==> src/rtl/sevenseg_capture.sv <==
// sevenseg_capture: recovers the hex digit shown on a remote seven-segment
// display by synchronising, filtering and decoding the segment lines.
//
// Ports:
//   clk            system clock (Sys_Clk0)
//   rst            synchronous active-high reset
//   a..g           raw segment lines, asynchronous to clk
//   digit          last accepted hex value
//   digit_valid    one-cycle strobe when a new pattern is accepted
//   pat_err        last accepted pattern is not a legal glyph
//   blank          last accepted pattern has every segment off
//   change_count   accepted changes, wraps 255->0
//   redled         low-true, lit while pat_err
//   greenled       low-true, lit while a legal digit is held
//   blueled        low-true, lit while blank

module sevenseg_capture #(
    parameter int STABLE_CYCLES = 1000,
    parameter bit ACTIVE_LOW    = 1'b1
) (
    input  logic       clk,
    input  logic       rst,
    input  logic       a,
    input  logic       b,
    input  logic       c,
    input  logic       d,
    input  logic       e,
    input  logic       f,
    input  logic       g,
    output logic [3:0] digit,
    output logic       digit_valid,
    output logic       pat_err,
    output logic       blank,
    output logic [7:0] change_count,
    output logic       redled,
    output logic       greenled,
    output logic       blueled
);

    localparam logic [15:0] L_STABLE = 16'(STABLE_CYCLES);
    localparam logic [15:0] L_LAST   = 16'(STABLE_CYCLES - 1);

    logic [6:0]  w_raw;
    logic [6:0]  w_pat;
    logic [6:0]  r_s1;
    logic [6:0]  r_s2;
    logic [6:0]  r_cand;
    logic [15:0] r_cnt;
    logic [6:0]  r_acc;
    logic        w_same;
    logic        w_accept;
    logic [3:0]  w_dec;
    logic        w_legal;
    logic [3:0]  r_digit;
    logic        r_valid;
    logic        r_err;
    logic        r_blank;
    logic [7:0]  r_count;

    // Internal pattern is always active-high, bit 0 = segment a.
    assign w_raw = {g, f, e, d, c, b, a};
    assign w_pat = ACTIVE_LOW ? ~w_raw : w_raw;

    always_ff @(posedge clk) begin
        if (rst) begin
            r_s1 <= 7'h00;
            r_s2 <= 7'h00;
        end else begin
            r_s1 <= w_pat;
            r_s2 <= r_s1;
        end
    end

    assign w_same = (r_s2 == r_cand);

    // Stability filter: any difference restarts the count, and the count
    // saturates so a settled pattern is offered for acceptance only once.
    always_ff @(posedge clk) begin
        if (rst) begin
            r_cand <= 7'h00;
            r_cnt  <= 16'd0;
        end else if (!w_same) begin
            r_cand <= r_s2;
            r_cnt  <= 16'd0;
        end else if (r_cnt < L_STABLE) begin
            r_cnt  <= r_cnt + 16'd1;
        end
    end

    // Re-settling on the already accepted pattern is silent.
    assign w_accept = w_same && (r_cnt == L_LAST) && (r_cand != r_acc);

    always_comb begin
        w_dec   = 4'h0;
        w_legal = 1'b1;
        unique case (r_cand)
            7'h3F:   w_dec = 4'h0;
            7'h06:   w_dec = 4'h1;
            7'h5B:   w_dec = 4'h2;
            7'h4F:   w_dec = 4'h3;
            7'h66:   w_dec = 4'h4;
            7'h6D:   w_dec = 4'h5;
            7'h7D:   w_dec = 4'h6;
            7'h07:   w_dec = 4'h7;
            7'h7F:   w_dec = 4'h8;
            7'h6F:   w_dec = 4'h9;
            7'h77:   w_dec = 4'hA;
            7'h7C:   w_dec = 4'hB;
            7'h39:   w_dec = 4'hC;
            7'h5E:   w_dec = 4'hD;
            7'h79:   w_dec = 4'hE;
            7'h71:   w_dec = 4'hF;
            default: w_legal = 1'b0;
        endcase
    end

    always_ff @(posedge clk) begin
        if (rst) begin
            r_acc   <= 7'h00;
            r_digit <= 4'h0;
            r_valid <= 1'b0;
            r_err   <= 1'b0;
            r_blank <= 1'b1;
            r_count <= 8'd0;
        end else begin
            r_valid <= 1'b0;
            if (w_accept) begin
                r_acc   <= r_cand;
                r_valid <= 1'b1;
                r_count <= r_count + 8'd1;
                if (w_legal) begin
                    r_digit <= w_dec;
                    r_err   <= 1'b0;
                    r_blank <= 1'b0;
                end else if (r_cand == 7'h00) begin
                    r_err   <= 1'b0;
                    r_blank <= 1'b1;
                end else begin
                    r_err   <= 1'b1;
                    r_blank <= 1'b0;
                end
            end
        end
    end

    assign digit        = r_digit;
    assign digit_valid  = r_valid;
    assign pat_err      = r_err;
    assign blank        = r_blank;
    assign change_count = r_count;

    assign redled   = ~r_err;
    assign greenled = r_err | r_blank;
    assign blueled  = ~r_blank;

endmodule

==> config.mk <==
export PLATFORM = asap7
export DESIGN_NAME = sevenseg_capture
export DESIGN_NICKNAME = d
export VERILOG_FILES = /design/src/rtl/sevenseg_capture.sv
export SDC_FILE = /design/constraint.sdc
export NUM_CORES = 1
export LEC_CHECK = 0
export BUFFER_PORTS_ARGS = -buffer_cell BUFx2_ASAP7_75t_R
export CAP_MARGIN = 20
export CORE_MARGIN = 1
export CORE_UTILIZATION = 35
export CORNER = BC
export DETAILED_ROUTE_END_ITERATION = 10
export GPL_ROUTABILITY_DRIVEN = 0
export GPL_TIMING_DRIVEN = 0
export PLACE_DENSITY_LB_ADDON = 0.05
export REMOVE_ABC_BUFFERS = 1
export SLEW_MARGIN = 20
export SYNTH_ARGS = -nofsm -noshare
export SYNTH_HDL_FRONTEND = slang
export SYNTH_SLANG_ARGS = --single-unit
==> constraint.sdc <==
# times in ps, capacitances in fF
create_clock -name clk -period 535 [get_ports clk]
set_input_delay 107 -clock clk [delete_from_list [all_inputs] [get_ports clk]]
set_output_delay 107 -clock clk [all_outputs]
set_load 3 [all_outputs]
==> impl_results.md <==
- Place WS: 174.4 ps
- Full die area: 164.7 um^2
- Reg-to-reg startpoint: r_cand[0]
- Synth-to-layout area growth: 11.07%
- Overall Power: 334.0 uW
- First-pass GRT wire length: 1071 um
- First DRT Iteration DRCs: 54
- Worst Skew: 2.620 ps
- Net switching power: 77.14 uW
- Mapped Cells: 296
- M2 WL: 284 um
- Drt first pass iters: 4
- Netlist cell types: 33
- Post-CTS setup buffers: 0
- Max_slew headroom: 61.80%
- Worst EP arrival: 347 ps
- Ant diodes: 0
- Clk root buf: BUFx4
- Detail Route Antenna Nets: 0
- Req. time, crit path: 575 ps
- CP Max Fanout: 29
- Row count: 39
- CTS Hold Bufs: 0
- R2R depth: 6
- Die H: 12.83 um
- Syn Area/Cell: 0.1388 um^2
- Fillcell total: 576
- Setup_tns: 0 ps
- Reg2reg setup slack: 294 ps
- Clock H-tree levels: 3
- Run status: finished, final reports clean
- Nets: 327
- Routed wl M3: 280 um
- Area of the core: 113.7 um^2
- Vias: 2507
- Top achievable clock speed: 3261 MHz
- Overall routed net length: 643 um
- Most frequent cells in the layout: 59 x DFFHQNx1, 40 x NOR2x1, 26 x BUFx2
- Fin. max-slew vios: 0
- Max Buffers Root-to-Sink: 2
- Worst skew pair latency: 46 ps
- Critical path class: in -> reg
- Crit start category: primary input
- Hold path start: r_s1[3]
- Final setup violation count: 0
- Combinational share of power: 5.7%
- Share of post-route cells with drive strength above 1: 32.92%
- Switch share: 23.09%
- Worst-Margin Slew: 122.2 ps
- # port buffers: 26
- DRC viols: 0
- Yosys Warn Count: 1
- Largest net degree at the start of global routing: 30
- DR vias/cell: 6.268
- Reg clk slew, reported paths: 15 ps
- CTS sink count: 59
- Max IR drop VDD: 0.002155 V
- Post-Syn Area: 41.09 um^2
- WHS: 32.29 ps
- CTS resizes: 0
- Dpl hpwl: 450.7 um
- Max-Cap Viols: 0
- Final Hold Viols: 0
- Sequential share of the synthesized area: 41.87%
- Initial Utilization: 36.13%
- Tmin final: 306.7 ps
- All-Layer GR Usage: 5.096%
- Internal cell power: 256.9 uW
- Core Util, Final: 40.13%
- WL/cell: 1.608 um
- Hold Crit Endpoint: r_s2[3]
- Setup WS post-layout: 228.3 ps
- PD cells: 7320 mW/mm^2
- Setup crit end kind: register
- Io pins: 27
- WHS Path Cells: 1
- Number of global-route vias before repair: 2335
- Sequential Power Share: 51.5%
- Most common cell after layout, fill and taps aside: DFFHQNx1
- R2r endpoint: digit[2]
- Flop and latch count out of synthesis: 59
- Die X: 12.83 um
- CTS tree: done
- DR WL M4: 63 um
- Worst hold path type: reg -> reg
- RSZ-0062 raised after global routing: no
- TritonCTS Buffers: 9
- Total gr overflow: 0
- Clock group share of total power: 42.9%
- Final period util: 57.32%
- Pleak: 0.02806 uW
## synthesized netlist by cell type
cell type  instances  share of area, %
INVx1             24               2.6
XOR2x2             9               3.5
NOR3x1             5               2.0
OAI22x1            1              0.35
DFFHQNx1          59                42
OR5x1              4               1.1
BUFx4f             3              0.85
OA21x2             2              0.50
OR2x2              4              0.85
AOI21x1            3              0.85
BUFx3              1              0.21
BUFx6f             3               1.1
AND4x1             7               1.7
AND4x2             3              0.85
NAND2x1           19               4.0
AO211x2            2               1.1
AO221x1            2              0.71
OR3x2              1              0.25
AO21x1             7               1.5
BUFx2              8               1.4
AND2x2            13               2.8
OR3x1             13               2.8
OAI21x1            7               2.0
XNOR2x2           14               5.5
OR4x1              9               2.2
OA211x2           14               4.0
AND3x1            11               2.3
AO21x2             2              0.50
NAND3x1            1              0.39
NOR2x1            40               8.5
AOI221x1           1              0.50
NAND2x2            1              0.35
AND5x1             3              0.85
## how the worst max path moves through the flow
stage / depth (start not counted) / end / start
after global routing: 4 / r_cnt[7] / rst
after global placement: 4 / r_cnt[5] / rst
final: 4 / r_cnt[6] / rst
after CTS: 4 / r_cnt[7] / rst
after detailed placement: 4 / r_cnt[7] / rst
after floorplan: 3 / r_cnt[3] / rst
## layer usage
metal	global-route usage, %	vias up	share of wire, %
M1	-	1049	-
M2	11.96	1330	44
M3	8.827	109	44
M4	2.526	19	9.8
M5	1.931	0	2.3
M6	0	0	0
M7	0	-	0
## cell type report
class	instances	area [um^2]	share of cell area [%]
sequential	59	17.20	37.70
clock inverter	3	0.2187	0.4792
tap	78	2.274	4.984
inverter	24	1.050	2.300
timing repair buffer	26	1.895	4.153
clock buffer	12	1.618	3.546
multi-input combinational	198	21.37	46.84
## flip-flops by register name, indices dropped and copies added (netlist names)
signal and count:
r_cnt 16, change_count 8, r_acc 7, r_cand 7, r_s1 7, r_s2 7, digit 4, blank 1
digit_valid 1, pat_err 1
## through the flow
step	area, um^2	cells
after floorplan	39.63	281
after global placement	43.80	385
after detailed placement	43.80	385
after CTS	45.64	400
after global routing	45.64	400
final	45.64	400
## logic make-up (layout without fill, tap and decap cells)
group / count (synthesis) / in the layout / share of synthesized area, %
AOI/OAI and AO/OA: 41 / 41 / 11.99
xor gates and xnor gates: 23 / 23 / 8.978
buffers and inverters: 39 / 65 / 6.104
DFF: 59 / 59 / 41.87
and+or+nand+nor: 134 / 134 / 31.05
## worst max-delay path: stages
cell     delay [ps]
BUFx2            53
INVx1            73
NAND2x1          77
NOR2x1           21
## power by group through the flow
stage               registers (uW)  clock network, uW  logic, uW
floorplan                      177                  0       13.9
global placement               178                  0       19.2
detailed placement             178                  0       19.2
CTS                            172                145       19.2
global route                   172                151       20.1
finish                         172                143       18.9
Note: power is estimated with default switching activity, not from simulation.
